==> config.mk <==
export PLATFORM = asap7
export DESIGN_NAME = multicycle_ctrl
export DESIGN_NICKNAME = d
export VERILOG_FILES = /design/src/rtl/multicycle_ctrl.sv
export SDC_FILE = /design/constraint.sdc
export NUM_CORES = 1
export LEC_CHECK = 0
export ABC_AREA = 1
export BUFFER_PORTS_ARGS = -buffer_cell BUFx2_ASAP7_75t_R
export CELL_PAD_IN_SITES_DETAIL_PLACEMENT = 1
export CELL_PAD_IN_SITES_GLOBAL_PLACEMENT = 2
export CORE_UTILIZATION = 33
export CORNER = TC
export CTS_BUF_LIST = BUFx8_ASAP7_75t_R
export CTS_CLUSTER_SIZE = 20
export DETAILED_ROUTE_END_ITERATION = 16
export MAX_ROUTING_LAYER = M5
export PLACE_DENSITY = 0.83
export SETUP_SLACK_MARGIN = 10.0
export SLEW_MARGIN = 20
export SYNTH_ARGS = -nofsm -noshare
export SYNTH_HDL_FRONTEND = slang
export SYNTH_SLANG_ARGS = --single-unit
==> constraint.sdc <==
# times in ps, capacitances in fF
create_clock -name clk -period 675 [get_ports clk]
set_input_delay 101.25 -clock clk [delete_from_list [all_inputs] [get_ports clk]]
set_output_delay 101.25 -clock clk [all_outputs]
set_load 0.5 [all_outputs]
==> src/rtl/multicycle_ctrl.sv <==
// multicycle_ctrl
// Control unit for a multi-cycle MIPS datapath (single memory, IR, A/B,
// ALUOut, MDR). A Moore state machine sequences each instruction through
// fetch, decode, execute, memory and writeback.
//
// Ports:
//   clk, rst_n        clock (rising edge), asynchronous active-low reset
//   opcode, funct     IR[31:26] / IR[5:0], stable from DECODE onward
//   zero              ALU zero flag, only used in BEQ
//   mem_ready         memory access completes this cycle
//   alu_op            ALU operation code
//   alu_src_a/b       ALU operand selects
//   pc_src, pc_en     PC source select and load enable
//   i_or_d            memory address select (PC / ALUOut)
//   mem_read/write    memory requests
//   ir_write          IR load
//   reg_write, reg_dst, mem_to_reg   register file writeback controls
//   illegal           one-cycle pulse on an unsupported instruction
//   retire            one-cycle pulse in each instruction's final state
module multicycle_ctrl #(
    parameter logic [2:0] ALU_AND = 3'b000,
    parameter logic [2:0] ALU_OR  = 3'b001,
    parameter logic [2:0] ALU_ADD = 3'b010,
    parameter logic [2:0] ALU_SUB = 3'b110,
    parameter logic [2:0] ALU_SLT = 3'b111
) (
    input  logic       clk,
    input  logic       rst_n,
    input  logic [5:0] opcode,
    input  logic [5:0] funct,
    input  logic       zero,
    input  logic       mem_ready,
    output logic [2:0] alu_op,
    output logic       alu_src_a,
    output logic [1:0] alu_src_b,
    output logic [1:0] pc_src,
    output logic       pc_en,
    output logic       i_or_d,
    output logic       mem_read,
    output logic       mem_write,
    output logic       ir_write,
    output logic       reg_write,
    output logic       reg_dst,
    output logic       mem_to_reg,
    output logic       illegal,
    output logic       retire
);

    localparam logic [5:0] OP_RTYPE = 6'b000000;
    localparam logic [5:0] OP_LW    = 6'b100011;
    localparam logic [5:0] OP_SW    = 6'b101011;
    localparam logic [5:0] OP_ADDI  = 6'b001000;
    localparam logic [5:0] OP_SLTI  = 6'b001010;
    localparam logic [5:0] OP_BEQ   = 6'b000100;
    localparam logic [5:0] OP_J     = 6'b000010;

    localparam logic [5:0] FN_ADD = 6'b100000;
    localparam logic [5:0] FN_SUB = 6'b100010;
    localparam logic [5:0] FN_AND = 6'b100100;
    localparam logic [5:0] FN_OR  = 6'b100101;
    localparam logic [5:0] FN_SLT = 6'b101010;

    typedef enum logic [3:0] {
        S_FETCH, S_DECODE, S_ADDR, S_MEM_RD, S_LW_WB, S_MEM_WR,
        S_R_EX, S_R_WB, S_I_EX, S_I_WB, S_BEQ, S_JUMP
    } state_t;

    state_t state_reg, state_next;

    logic funct_ok;
    assign funct_ok = (funct == FN_ADD) || (funct == FN_SUB) || (funct == FN_AND) ||
                      (funct == FN_OR)  || (funct == FN_SLT);

    // Next-state logic
    always_comb begin
        state_next = S_FETCH;
        case (state_reg)
            S_FETCH:  state_next = mem_ready ? S_DECODE : S_FETCH;
            S_DECODE: begin
                case (opcode)
                    OP_RTYPE:        state_next = funct_ok ? S_R_EX : S_FETCH;
                    OP_LW, OP_SW:    state_next = S_ADDR;
                    OP_ADDI, OP_SLTI: state_next = S_I_EX;
                    OP_BEQ:          state_next = S_BEQ;
                    OP_J:            state_next = S_JUMP;
                    default:         state_next = S_FETCH;
                endcase
            end
            // Only lw and sw can reach ADDR, so one compare is enough.
            S_ADDR:   state_next = (opcode == OP_SW) ? S_MEM_WR : S_MEM_RD;
            S_MEM_RD: state_next = mem_ready ? S_LW_WB : S_MEM_RD;
            S_MEM_WR: state_next = mem_ready ? S_FETCH : S_MEM_WR;
            S_R_EX:   state_next = S_R_WB;
            S_I_EX:   state_next = S_I_WB;
            default:  state_next = S_FETCH;
        endcase
    end

    always_ff @(posedge clk or negedge rst_n) begin
        if (!rst_n) begin
            state_reg <= S_FETCH;
        end else begin
            state_reg <= state_next;
        end
    end

    // Output decode from the state register (plus mem_ready/zero for the
    // handshake-qualified strobes and opcode/funct for the ALU op).
    logic [2:0] alu_op_c;
    logic       alu_src_a_c;
    logic [1:0] alu_src_b_c;
    logic [1:0] pc_src_c;
    logic       pc_en_c, i_or_d_c, mem_read_c, mem_write_c, ir_write_c;
    logic       reg_write_c, reg_dst_c, mem_to_reg_c, illegal_c, retire_c;

    always_comb begin
        alu_op_c     = 3'b000;
        alu_src_a_c  = 1'b0;
        alu_src_b_c  = 2'b00;
        pc_src_c     = 2'b00;
        pc_en_c      = 1'b0;
        i_or_d_c     = 1'b0;
        mem_read_c   = 1'b0;
        mem_write_c  = 1'b0;
        ir_write_c   = 1'b0;
        reg_write_c  = 1'b0;
        reg_dst_c    = 1'b0;
        mem_to_reg_c = 1'b0;
        illegal_c    = 1'b0;
        retire_c     = 1'b0;
        case (state_reg)
            S_FETCH: begin
                mem_read_c  = 1'b1;
                alu_src_b_c = 2'b01;
                alu_op_c    = ALU_ADD;
                // PC+4 and IR load only commit once memory delivers.
                ir_write_c  = mem_ready;
                pc_en_c     = mem_ready;
            end
            S_DECODE: begin
                alu_src_b_c = 2'b11;
                alu_op_c    = ALU_ADD;
                case (opcode)
                    OP_RTYPE:                               illegal_c = !funct_ok;
                    OP_LW, OP_SW, OP_ADDI, OP_SLTI,
                    OP_BEQ, OP_J:                           illegal_c = 1'b0;
                    default:                                illegal_c = 1'b1;
                endcase
            end
            S_ADDR: begin
                alu_src_a_c = 1'b1;
                alu_src_b_c = 2'b10;
                alu_op_c    = ALU_ADD;
            end
            S_MEM_RD: begin
                mem_read_c = 1'b1;
                i_or_d_c   = 1'b1;
            end
            S_LW_WB: begin
                reg_write_c  = 1'b1;
                mem_to_reg_c = 1'b1;
                retire_c     = 1'b1;
            end
            S_MEM_WR: begin
                mem_write_c = 1'b1;
                i_or_d_c    = 1'b1;
                retire_c    = mem_ready;
            end
            S_R_EX: begin
                alu_src_a_c = 1'b1;
                case (funct)
                    FN_SUB:  alu_op_c = ALU_SUB;
                    FN_AND:  alu_op_c = ALU_AND;
                    FN_OR:   alu_op_c = ALU_OR;
                    FN_SLT:  alu_op_c = ALU_SLT;
                    default: alu_op_c = ALU_ADD;
                endcase
            end
            S_R_WB: begin
                reg_write_c = 1'b1;
                reg_dst_c   = 1'b1;
                retire_c    = 1'b1;
            end
            S_I_EX: begin
                alu_src_a_c = 1'b1;
                alu_src_b_c = 2'b10;
                alu_op_c    = (opcode == OP_SLTI) ? ALU_SLT : ALU_ADD;
            end
            S_I_WB: begin
                reg_write_c = 1'b1;
                retire_c    = 1'b1;
            end
            S_BEQ: begin
                alu_src_a_c = 1'b1;
                alu_op_c    = ALU_SUB;
                pc_src_c    = 2'b01;
                pc_en_c     = zero;
                retire_c    = 1'b1;
            end
            S_JUMP: begin
                pc_src_c = 2'b10;
                pc_en_c  = 1'b1;
                retire_c = 1'b1;
            end
            default: begin
                alu_op_c = 3'b000;
            end
        endcase
    end

    // Outputs are held at zero for as long as reset is asserted, so an
    // aborted instruction cannot leak a write while rst_n is low.
    assign alu_op     = rst_n ? alu_op_c     : 3'b000;
    assign alu_src_a  = rst_n & alu_src_a_c;
    assign alu_src_b  = rst_n ? alu_src_b_c  : 2'b00;
    assign pc_src     = rst_n ? pc_src_c     : 2'b00;
    assign pc_en      = rst_n & pc_en_c;
    assign i_or_d     = rst_n & i_or_d_c;
    assign mem_read   = rst_n & mem_read_c;
    assign mem_write  = rst_n & mem_write_c;
    assign ir_write   = rst_n & ir_write_c;
    assign reg_write  = rst_n & reg_write_c;
    assign reg_dst    = rst_n & reg_dst_c;
    assign mem_to_reg = rst_n & mem_to_reg_c;
    assign illegal    = rst_n & illegal_c;
    assign retire     = rst_n & retire_c;

endmodule

## Yosys cells after proc, flatten, opt, wreduce, memory -nomap -nowiden

Index checks and enable logic that the tools add are counted.

| word-level totals | value |
|---|---|
| flip-flop bits (word level) | 4 |
| latch bits | 0 |
| memory bits (writable) | 0 |
| memory bits (read-only) | 0 |
| logic and storage cells | 78 |
| memories kept | 0 |

| cells by class | value |
|---|---|
| add/subtract/negate cells | 0 |
| $mul | 0 |
| divide/modulo/power cells | 0 |
| magnitude comparators | 0 |
| eq/ne operators | 22 |
| shift-type cells | 0 |
| mux-type cells | 27 |
| bitwise gates (word level) | 11 |
| reduce and logical (&&, ||, !) cells | 17 |

Operators with widths:

| kind | count |
|---|---|
| $eq A6 B6 Y1 const B | 7 |
| $pmux W4 S7 | 1 |
| $pmux W3 S4 | 2 |
| $pmux W4 S5 | 1 |
| $mux W3 | 6 |
| $eq A4 B3 Y1 const B | 4 |
| $eq A4 B4 Y1 const B | 4 |
| $eq A6 B4 Y1 const B | 2 |
| $and A1 B1 Y1 | 11 |
| $mux W1 | 10 |
| $reduce_or A2 Y1 | 5 |
| $eq A4 B2 Y1 const B | 2 |
| $eq A6 B2 Y1 const B | 1 |
| $eq A6 B3 Y1 const B | 1 |
| $logic_not A6 Y1 | 1 |
| $pmux W2 S3 | 1 |
| $reduce_or A3 Y1 | 2 |
| $reduce_or A6 Y1 | 1 |
| $reduce_or A5 Y1 | 1 |
| $eq A4 B1 Y1 const B | 1 |
| $logic_not A4 Y1 | 1 |
| $logic_or A1 B1 Y1 | 4 |
| $mux W2 | 2 |
| $pmux W1 S2 | 2 |
| other kinds (4) | 4 |

## Logic depth before layout (Yosys ltp)

Gate-level depths: netlist of the first run.

| logic depth | value |
|---|---|
| depth after elaboration | 9 |
| gate-level depth with buffers | 8 |
| gate-level depth less buffers | 7 |

## Worst setup path before layout of the first run

OpenSTA, ideal clock, no wires.

| path | value |
|---|---|
| path kind | input-to-output |
| start | input port opcode[4] |
| end | output port illegal |
| arrival time | 206.6 ps |
| required time | 573.8 ps |
| slack | 367.1 ps |
| cell stages on the path | 6 |
| path buffers | 0 |
| cell sequence | NOR2x1 -> AND2x2 -> NAND2x2 -> AND2x2 -> NAND2x1 -> NOR3x1 |

| between the ends | value |
|---|---|
| word-level cells in the longest chain between the ends | 5 |

Ends and longest elaborated chain:

| what | line | source |
|---|---|---|
| start, declared | 29 | `input logic [5:0] opcode,` |
| $eq A6 B6 Y1, or another cell as far along | 143 | `case (opcode)` |
| $reduce_or A6 Y1 | 143 |  |
| $pmux W1 S2 * | 143 |  |
| $mux W1 * | 131 | `case (state_reg)` |
| $and A1 B1 Y1 * | 225 | `assign illegal = rst_n & illegal_c;` |
| end, declared | 45 | `output logic illegal,` |

Every way passes the cells marked *; elsewhere a longest branch is shown, timed or not.

## Worst setup path in the final report of the first run

| path | value |
|---|---|
| start | register state_reg[1] |
| end | output port alu_src_b[1] |

| between the ends | value |
|---|---|
| word-level cells in the longest chain between the ends | 4 |

Ends and longest elaborated chain:

| what | line | source |
|---|---|---|
| start, declared | 68 | `state_t state_reg, state_next;` |
| start signal, assigned | 103 | `state_reg <= state_next;` |
| $eq A4 B4 Y1 / $eq A4 B2 Y1 (equally long branches) | 131 |  |
| $reduce_or A2 Y1 (no source line) | n/a |  |
| $pmux W2 S3 * | 131 |  |
| $mux W2 * | 215 | `assign alu_src_b = rst_n ? alu_src_b_c : 2'b00;` |
| end, declared | 35 | `output logic [1:0] alu_src_b,` |

Marked as above.

==> metrics, run 1 <==
Die Area=70.9 um2; Yosys cell types=26; core box area=about 40 um2; commonest cells in the netlist=NOR2x1, INVx1, NAND2x1; register area share after synthesis=11.1%; clock transition at the registers of the reported paths=between 8 and 9 ps; gr ovfl total=0; initial core utilization=approximately a third; layout cell share with drive strength beyond 1=between 30% and 40%; setup bufs post-CTS=0; Core Rows=23; largest net degree at the start of global routing=19; RSZ-0062 raised after global routing=no; TritonCTS buffer count=3; vias in the first global route=around 1200; Area Growth Syn to Fin=29.9%; DRC=0; clock insertion delay at the later pin of the skew report=41 ps; Seq pwr share=17.3%; final hold vios=0; CTS Buffer Depth=2; # IOs=34; HPWL after DPL=272 um; fin crit period=~390 ps; worst hold path type=in -> async; Internal=about 0.047 mW; final cell count without fillers=210; syn_area_per_cell=about 0.11 um2; final setup fails=0; CTS Sinks=4; Starting DRT DRC Count=9; transition time of the tightest slew-check pin=between 100 and 150 ps; via/cell ratio=just over 5; area of the mapped netlist=roughly 14 um2; Yosys top cell by area=NOR2x1; fmax=between 2000 and 3000 MHz; Critical Path RT=~570 ps; worst hold margin=about 67 ps; leakage power=14.9 nW; first-pass GRT wire length=513 um; post-synthesis sequential element count=4; # hold bufs at CTS=0; Buffers on Ports=33; CTS Root Cell=BUFx8; Inst Count DP=207; maximum fanout along the worst path=7; top cell type's share of synthesized area=13.5%; Critical Path Start Type=register; commonest register cell after synthesis=DFFASRHQNx1; gp weighted congestion=slightly above 0.5; Final period util=approximately 57%; Max Cap Viol=0; CTS resizes=0; Async SR Flop Fraction=100%; Slew Limit Fails=0; Syn Inst Count=~130; setup_tns=0 ps; Gate power share=62.9%; Rel. slew slack=between 60% and 70%; switching power=0.0450 mW; wire length per cell=approximately 1.4 um; pwr dens=5200 nW/um2; Setup Skew=roughly 0.47 ps; vias post-DR=~1100; switching part of the total=48.9%; Critical Path Sink Type=primary output; YS warnings=1; status=finished clean; H-tree levels=1; dominant cells by area after synthesis=NOR2x1, DFFASRHQNx1, NAND2x1; Routed Antenna Nets=0; FF-to-FF setup slack=421 ps; fin area=17.7 um2; most frequent cell after synthesis=NOR2x1; max FFs per register=4; die height=about 8.4 um; Worst VDD drop=about 1.6 mV; Clk pwr share=approximately a fifth; CTS tree=built; Die Wd=about 8.4 um; dpl cell area=around 17 um2; first-pass detailed-route iteration total=2; Final Util=approximately 45%; DRT Wirelength=297 um; Nets=around 180; Ant. Diodes=0; Worst Setup Path Type=reg -> out; crit path DAT=around 290 ps; Global Route Usage Sum=under 10%
==> logic make-up after synthesis <==
logic type | count (synthesis) | synth area share (%)
buffers and inverters | 24 | 10.6
flip-flops | 4 | 11.1
AND/OR/NAND/NOR | 72 | 56.8
AO/OA/AOI/OAI | 26 | 21.1
other | 1 | 0.322
==> layout by cell type (no fill, tap or decap), drive strengths merged <==
master     instances
BUF               36
NAND2             25
NOR2              24
INV               22
AOI21              8
AND2               6
AO21               6
NAND3              6
OA21               5
OAI21              4
DFFASRHQN          4
TIEHI              4
NOR3               3
AND3               3
OR3                2
AND5               2
AOI211             1
AND4               1
OA211              1
AOI22              1
==> final cells by class <==
cell class / instances / area (um2)
fill: 311 / 21.9
multi-input combinational: 98 / 10.6
timing repair buffer: 33 / 2.41
sequential: 4 / 1.52
tap: 46 / 1.34
inverter: 22 / 1.11
clock buffer: 3 / 0.525
tie: 4 / 0.175
==> worst max-delay path: stages, from the launching register on <==
cell and delay, ps:
DFFASRHQNx1 102, INVx8 20, NAND2x2 24, NOR2x1 27, AO21x1 27, OA21x2 23, BUFx2 18
==> stage by stage <==
stage / power, mW / setup WS (ps)
final: 0.0919 / 287
after global routing: 0.0962 / 280
after CTS: 0.0929 / 287
after detailed placement: 0.0745 / 317
after global placement: 0.0741 / 320
after floorplan: 0.0649 / 367
==> routing by layer <==
layer  track usage [%]  wire (um)  up-vias
M7                   -          0        -
M6                   -          0        0
M5                2.65         17        0
M4                1.86         21       18
M3                12.9        154       42
M2                10.4        102      545
M1                   -          -      477
==> worst paths after layout <==
path | cells past startpoint | end | startpoint
setup / recovery | 6 | alu_src_b[1] | state_reg[1]$_DFF_PN0_
hold / removal | 1 | state_reg[0]$_DFF_PN0_ | rst_n
setup reg to reg | 7 | state_reg[1]$_DFF_PN0_ | state_reg[1]$_DFF_PN0_
hold reg to reg | 3 | state_reg[0]$_DFF_PN0_ | state_reg[2]$_DFF_PN0_
min in group clk | 4 | state_reg[3]$_DFF_PN0_ | opcode[0]
max in group asynchronous | 1 | state_reg[3]$_DFF_PN0_ | rst_n
==> power by group through the flow <==
stage               clock [mW]  combinational (mW)  sequential [mW]
floorplan                    0              0.0521           0.0128
global placement             0              0.0581           0.0160
detailed placement           0              0.0584           0.0161
CTS                     0.0184              0.0586           0.0159
global route            0.0189              0.0611           0.0161
finish                  0.0182              0.0578           0.0159
(Power assumes the default switching activity.)
==> run 2: changes to the inputs <==
--- a/config.mk
+++ b/config.mk
@@ -9,13 +9,13 @@
 export BUFFER_PORTS_ARGS = -buffer_cell BUFx2_ASAP7_75t_R
 export CELL_PAD_IN_SITES_DETAIL_PLACEMENT = 1
 export CELL_PAD_IN_SITES_GLOBAL_PLACEMENT = 2
-export CORE_UTILIZATION = 33
+export CORE_UTILIZATION = 31
 export CORNER = TC
 export CTS_BUF_LIST = BUFx8_ASAP7_75t_R
 export CTS_CLUSTER_SIZE = 20
 export DETAILED_ROUTE_END_ITERATION = 16
 export MAX_ROUTING_LAYER = M5
-export PLACE_DENSITY = 0.83
+export PLACE_DENSITY = 0.79
 export SETUP_SLACK_MARGIN = 10.0
 export SLEW_MARGIN = 20
 export SYNTH_ARGS = -nofsm -noshare
==> constraint.sdc (replaced) <==
# times in ps, capacitances in fF
create_clock -name clk -period 405 [get_ports clk]
set_input_delay 60.75 -clock clk [delete_from_list [all_inputs] [get_ports clk]]
set_output_delay 60.75 -clock clk [all_outputs]
set_load 0.5 [all_outputs]
==> run 2 against run 1 <==
Utilization shrank 3.1 points. Clock skew is 0.051 ps higher. Clock power increased by 66%. First-iteration DRC count up 78%. Largest power group unchanged.
==> metrics, run 2 (synthesis results as in run 1) <==
status=finished clean; final hold vios=0 (unchanged); wire length per cell=1.38 um (-2.6%); RSZ-0062 raised after global routing=no; gp weighted congestion=0.525 (+2.6%); via/cell ratio=5.17 (+0.34%); setup_tns=0 ps (unchanged); largest net degree at the start of global routing=19 (unchanged); transition time of the tightest slew-check pin=113 ps (+0.149 ps); fmax=2880 MHz; Routed Antenna Nets=0 (unchanged); M2 Usage GRT=10.1% (-0.33 points); worst hold margin=27.8 ps (-39.0 ps); first-pass detailed-route iteration total=2 (unchanged); core box area=42.7 um2 (+7.9%); Worst VDD drop=2.33 mV (+47%); vias in the first global route=1176 (-0.59%); FF-to-FF setup slack=152 ps (-269 ps); setup bufs post-CTS=0 (unchanged); Reg2Reg Launch Point=state_reg[1]$_DFF_PN0_; max FFs per register=4 (unchanged); initial core utilization=31.9% (-2.5 points); FF-to-FF End=state_reg[1]$_DFF_PN0_; global routing usage on M3=11.1% (-1.8 points); Worst Setup Path Type=reg -> out; Inst Count DP=209 (+0.97%); CTS Buffer Depth=2 (unchanged); Critical Path Sink Type=primary output; CTS Sinks=4 (unchanged); DRC=0 (unchanged); vias post-DR=1096 (+1.3%); CTS tree=built; Buffers on Ports=33 (unchanged); Slew Limit Fails=0 (unchanged); Final Util=41.5% (-3.1 points); HPWL after DPL=270 um (-0.81%); CTS resizes=0 (unchanged); TritonCTS buffer count=3 (unchanged); Setup WS post-layout=57.5 ps (-229 ps); die height=8.62 um (+2.4%); leading cell type in the layout, fill and taps excluded=BUFx2; Core Rows=24 (+4.3%); Max Cap Viol=0 (unchanged); layout cell share with drive strength beyond 1=38.4% (unchanged); worst hold path type=in -> async; Die Wd=8.62 um (+2.4%); maximum fanout along the worst path=7 (unchanged); crit path DAT=287 ps (about the same); leakage power=14.9 nW (unchanged); final setup fails=0 (unchanged); GRT busiest layer=M3; Starting DRT DRC Count=16 (+7); overall power=0.153 mW (+67%); fin crit period=between 300 and 400 ps; Setup Skew=0.524 ps (+0.0510 ps); # hold bufs at CTS=0 (unchanged); Ant. Diodes=0 (unchanged); M4 usage=1.09% (-0.77 points); Rel. slew slack=64.6% (about the same); worst reg-to-reg path cell count=7 (unchanged); Final period util=between 80% and 90%; DRT Wirelength=292 um (-1.7%); Area Growth Syn to Fin=30.3%; Global Route Usage Sum=6.52% (-0.99 points); gr ovfl total=0 (unchanged); Nets=182 (unchanged); Die Area=74.4 um2 (+4.9%); Critical Path Start Type=register; H-tree levels=1 (unchanged); fin area=17.7 um2 (+0.33%); clock insertion delay at the later pin of the skew report=40 ps (about the same); dpl cell area=17.2 um2 (+0.34%); final cell count without fillers=212 (+0.95%); CTS Root Cell=BUFx8; Critical Path RT=344 ps (-229 ps); # IOs=34 (unchanged); pwr dens=8630 nW/um2 (+66%); DP Worst Slack=100 ps (-217 ps); commonest cells after routing, fill and taps aside=BUFx2, NOR2x1, INVx1; clock transition at the registers of the reported paths=9 ps (about the same); first-pass GRT wire length=501 um (-2.3%)
## run 2: cell counts in the layout (fill, tap and decap cells not counted)
Identical to the previous run, type by type.
## run 2: layer usage
layer	part of all wire (%)	routed length, um	vias to the layer above
M7	0	0	-
M2	39	114	566
M6	0	0	0
M4	4.5	13	15
M5	4.5	13	0
M1	-	-	477
M3	52	151	38
## run 2: worst max path at each step
stage / depth (start not counted) / end / start
2_1_floorplan: 5 / pc_en / state_reg[3]$_DFF_PN0_
6_report: 6 / alu_src_b[1] / state_reg[1]$_DFF_PN0_
3_3_place_gp: 6 / alu_src_b[1] / state_reg[1]$_DFF_PN0_
3_5_place_dp: 6 / alu_src_b[1] / state_reg[1]$_DFF_PN0_
4_1_cts: 6 / alu_src_b[1] / state_reg[1]$_DFF_PN0_
5_1_grt: 6 / alu_src_b[1] / state_reg[1]$_DFF_PN0_
## run 2: worst max-delay path, stage by stage (launching register included)
cell         delay [ps]
DFFASRHQNx1         103
INVx8                21
NAND2x2              24
NOR2x1               27
AO21x1               27
OA21x2               24
BUFx2                18
## run 2: area by class of cell
class	count	area, um2
Multi-Input combinational cell	98	10.6
Inverter	22	1.11
Timing Repair Buffer	33	2.41
Sequential cell	4	1.52
Clock buffer	3	0.525
Tie cell	4	0.175
Tap cell	48	1.40
Fill cell	330	25.0
## run 2: where the power goes
group | switching [mW] | internal [mW] | total (mW)
Combinational | 0.0579 | 0.0383 | 0.0962
Clock | 0.00541 | 0.0249 | 0.0303
Sequential | 0.0116 | 0.0149 | 0.0265
Total | 0.0749 | 0.0782 | 0.153
==> run 3: changes to the inputs <==
--- a/config.mk
+++ b/config.mk
@@ -5,11 +5,10 @@
 export SDC_FILE = /design/constraint.sdc
 export NUM_CORES = 1
 export LEC_CHECK = 0
-export ABC_AREA = 1
 export BUFFER_PORTS_ARGS = -buffer_cell BUFx2_ASAP7_75t_R
 export CELL_PAD_IN_SITES_DETAIL_PLACEMENT = 1
 export CELL_PAD_IN_SITES_GLOBAL_PLACEMENT = 2
-export CORE_UTILIZATION = 31
+export CORE_UTILIZATION = 29
 export CORNER = TC
 export CTS_BUF_LIST = BUFx8_ASAP7_75t_R
 export CTS_CLUSTER_SIZE = 20
@@ -17,6 +16,7 @@
 export MAX_ROUTING_LAYER = M5
 export PLACE_DENSITY = 0.79
 export SETUP_SLACK_MARGIN = 10.0
+export SKIP_LAST_GASP = 1
 export SLEW_MARGIN = 20
 export SYNTH_ARGS = -nofsm -noshare
 export SYNTH_HDL_FRONTEND = slang
==> run 3 against run 2 <==
Area after synthesis is 16% lower. Synthesized cell count is 12% lower. Critical path type unchanged. Clock power hardly changed. Combinational power is 7% higher. Highest routed layer unchanged. Critical path depth is 1 lower. Die area is 8.0% lower. Total power is 2.2% higher. Count of clock-buffer cells in the layout stayed put.
==> metrics, run 3 <==
# IOs=34 (unchanged); area of the multi-input gates=8.57 um2 (-19%); final setup fails=0 (unchanged); Die Wd=8.27 um (-4.1%); transition time of the tightest slew-check pin=121 ps (+7.27 ps); CTS resizes=0 (unchanged); Critical Path Sink Type=primary output; Critical Path RT=344 ps (about the same); largest net degree at the start of global routing=19 (unchanged); initial core utilization=30.9% (-0.95 points); pwr dens=10100 nW/um2 (+17%); first-pass detailed-route iteration total=2 (unchanged); Critical Path Start Type=register; DP Worst Slack=82.9 ps (-17.4 ps); gr ovfl total=0 (unchanged); commonest cells after routing, fill and taps aside=BUFx2, INVx1, AND3x1, AO21x1, AND4x1; first-pass GRT wire length=499 um (-0.40%); RSZ-0062 raised after global routing=no; Yosys top cell by area=DFFASRHQNx1; Area Growth Syn to Fin=35.7%; clock transition at the registers of the reported paths=9 ps (about the same); worst hold margin=25.1 ps (-2.65 ps); die height=8.27 um (-4.1%); Critical Path End=reg_write; top cell type's share of synthesized area=13.3% (-0.21 points); leakage power=13.8 nW (-7.4%); post-synthesis sequential element count=4 (unchanged); Core Rows=22 (-8.3%); wire length per cell=1.54 um (+12%); Slew Limit Fails=0 (unchanged); fin area=15.5 um2 (-13%); status=finished clean; area of the mapped netlist=11.4 um2 (-16%); Global Route Usage Sum=7.23% (+0.70 points); HPWL after DPL=244 um (-9.8%); crit path DAT=303 ps (+16 ps); syn_area_per_cell=0.102 um2 (-5.0%); Nets=165 (-9.3%); Yosys cell types=27 (+3.8%); Final Util=41.9% (+0.41 points); clock insertion delay at the later pin of the skew report=41 ps (about the same); commonest register cell after synthesis=DFFASRHQNx1; fin crit period=364 ps (+16.3 ps); TritonCTS buffer count=3 (unchanged); via/cell ratio=5.76 (+12%); core box area=36.9 um2 (-14%); Worst VDD drop=1.49 mV (-36%); Routed Antenna Nets=0 (unchanged); CTS tree=built; FF-to-FF setup slack=125 ps (-27 ps); Max Cap Viol=0 (unchanged); Register Area=1.52 um2 (unchanged); commonest cells in the netlist=AND3x1, AO21x1, INVx1; # hold bufs at CTS=0 (unchanged); CTS Sinks=4 (unchanged); Critical Path Start=state_reg[0]$_DFF_PN0_; fmax=2750 MHz (-4.5%); Ant. Diodes=0 (unchanged); layout cell share with drive strength beyond 1=42.2% (+3.8 points); Rel. slew slack=62.3% (-2.3 points); overall power=0.156 mW (+2.2%); Syn Inst Count=112 (-12%); Worst Setup Path Type=reg -> out; gp weighted congestion=0.522 (-0.46%); DRT Wirelength=294 um (+0.68%); CTS Buffer Depth=2 (unchanged); FF-to-FF End=state_reg[0]$_DFF_PN0_; Async SR Flop Fraction=100% (unchanged); Setup WS post-layout=41.2 ps (-16.3 ps); Inst Count DP=188 (-10%); vias post-DR=1101 (+0.46%); final hold vios=0 (unchanged); YS warnings=1 (unchanged); Die Area=68.4 um2 (-8.0%); max FFs per register=4 (unchanged); final cell count without fillers=191 (-9.9%); dominant cells by area after synthesis=DFFASRHQNx1, AND4x1, AND3x1; DRC=0 (unchanged); maximum fanout along the worst path=16 (+9); worst reg-to-reg path cell count=5 (-2); CTS Root Cell=BUFx8; vias in the first global route=1124 (-4.4%); Setup Skew=0.651 ps (+0.127 ps); register area share after synthesis=13.3% (+2.2 points); setup bufs post-CTS=0 (unchanged); Final period util=89.8% (+4.0 points); fillcell total=281 (-15%); Starting DRT DRC Count=19 (+3); dpl cell area=14.9 um2 (-13%); Reg2Reg Launch Point=state_reg[0]$_DFF_PN0_; setup_tns=0 ps (unchanged); worst hold path type=in -> async; H-tree levels=1 (unchanged); Buffers on Ports=33 (unchanged); leading cell type in the layout, fill and taps excluded=BUFx2
[run 3: cell count changes after synthesis, moves of 3 or more]
cell and delta:
NOR2x2 -3, AND3x1 +11, NOR2x1 -17, AOI21x1 -6, OAI21x1 -4, INVx1 -5, NAND3x1 -5, OA211x2 +3
NAND2x2 -9, NAND2x1 -10, BUFx2 +4, OR4x1 +3, AO21x1 +8, AND4x1 +12
[run 3: kinds of logic (layout without fill, tap and decap cells)]
group	Yosys count	after routing	synth area share [%]
AOI/OAI and AO/OA	26	26	22.3
buffers and inverters	23	55	11.1
other	1	4	0.384
DFF	4	4	13.3
and+or+nand+nor	54	54	47.3
xor gates and xnor gates	4	4	5.63
[run 3: worst min-delay path by stage]
| stage | endpoint | cells past startpoint |
|---|---|---|
| finish | state_reg[0]$_DFF_PN0_ | 1 |
| global route | state_reg[2]$_DFF_PN0_ | 1 |
| global placement | state_reg[0]$_DFF_PN0_ | 1 |
| detailed placement | state_reg[0]$_DFF_PN0_ | 1 |
| floorplan | state_reg[0]$_DFF_PN0_ | 0 |
| CTS | state_reg[0]$_DFF_PN0_ | 1 |
[run 3: worst max-delay path: stages, from the launching register on]
cell and delay, ps:
DFFASRHQNx1 105, INVx2 42, AND3x1 29, OR3x1 28, OA211x2 35, BUFx2 20
[run 3: per-layer routing]
metal	share of wire [%]	global-route usage, %	vias to the layer above	wire [um]
M7	0	-	-	0
M6	0	-	0	0
M5	1.7	1.03	0	5
M4	5.4	1.47	11	16
M3	48	11.1	49	140
M2	45	13.2	571	132
M1	-	-	470	-
[run 3: report_power, final]
group	switching [mW]	internal [mW]	total [mW]
sequential	0.00859	0.0149	0.0235
combinational	0.0492	0.0533	0.103
clock	0.00555	0.0249	0.0304
[run 3: cell type report]
| cell class | instances | share of cell area [%] |
|---|---|---|
| inverter | 16 | 4.71 |
| tap | 44 | 8.29 |
| sequential | 4 | 9.80 |
| multi-input combinational | 84 | 55.4 |
| timing repair buffer | 36 | 17.2 |
| tie | 4 | 1.13 |
| clock buffer | 3 | 3.39 |
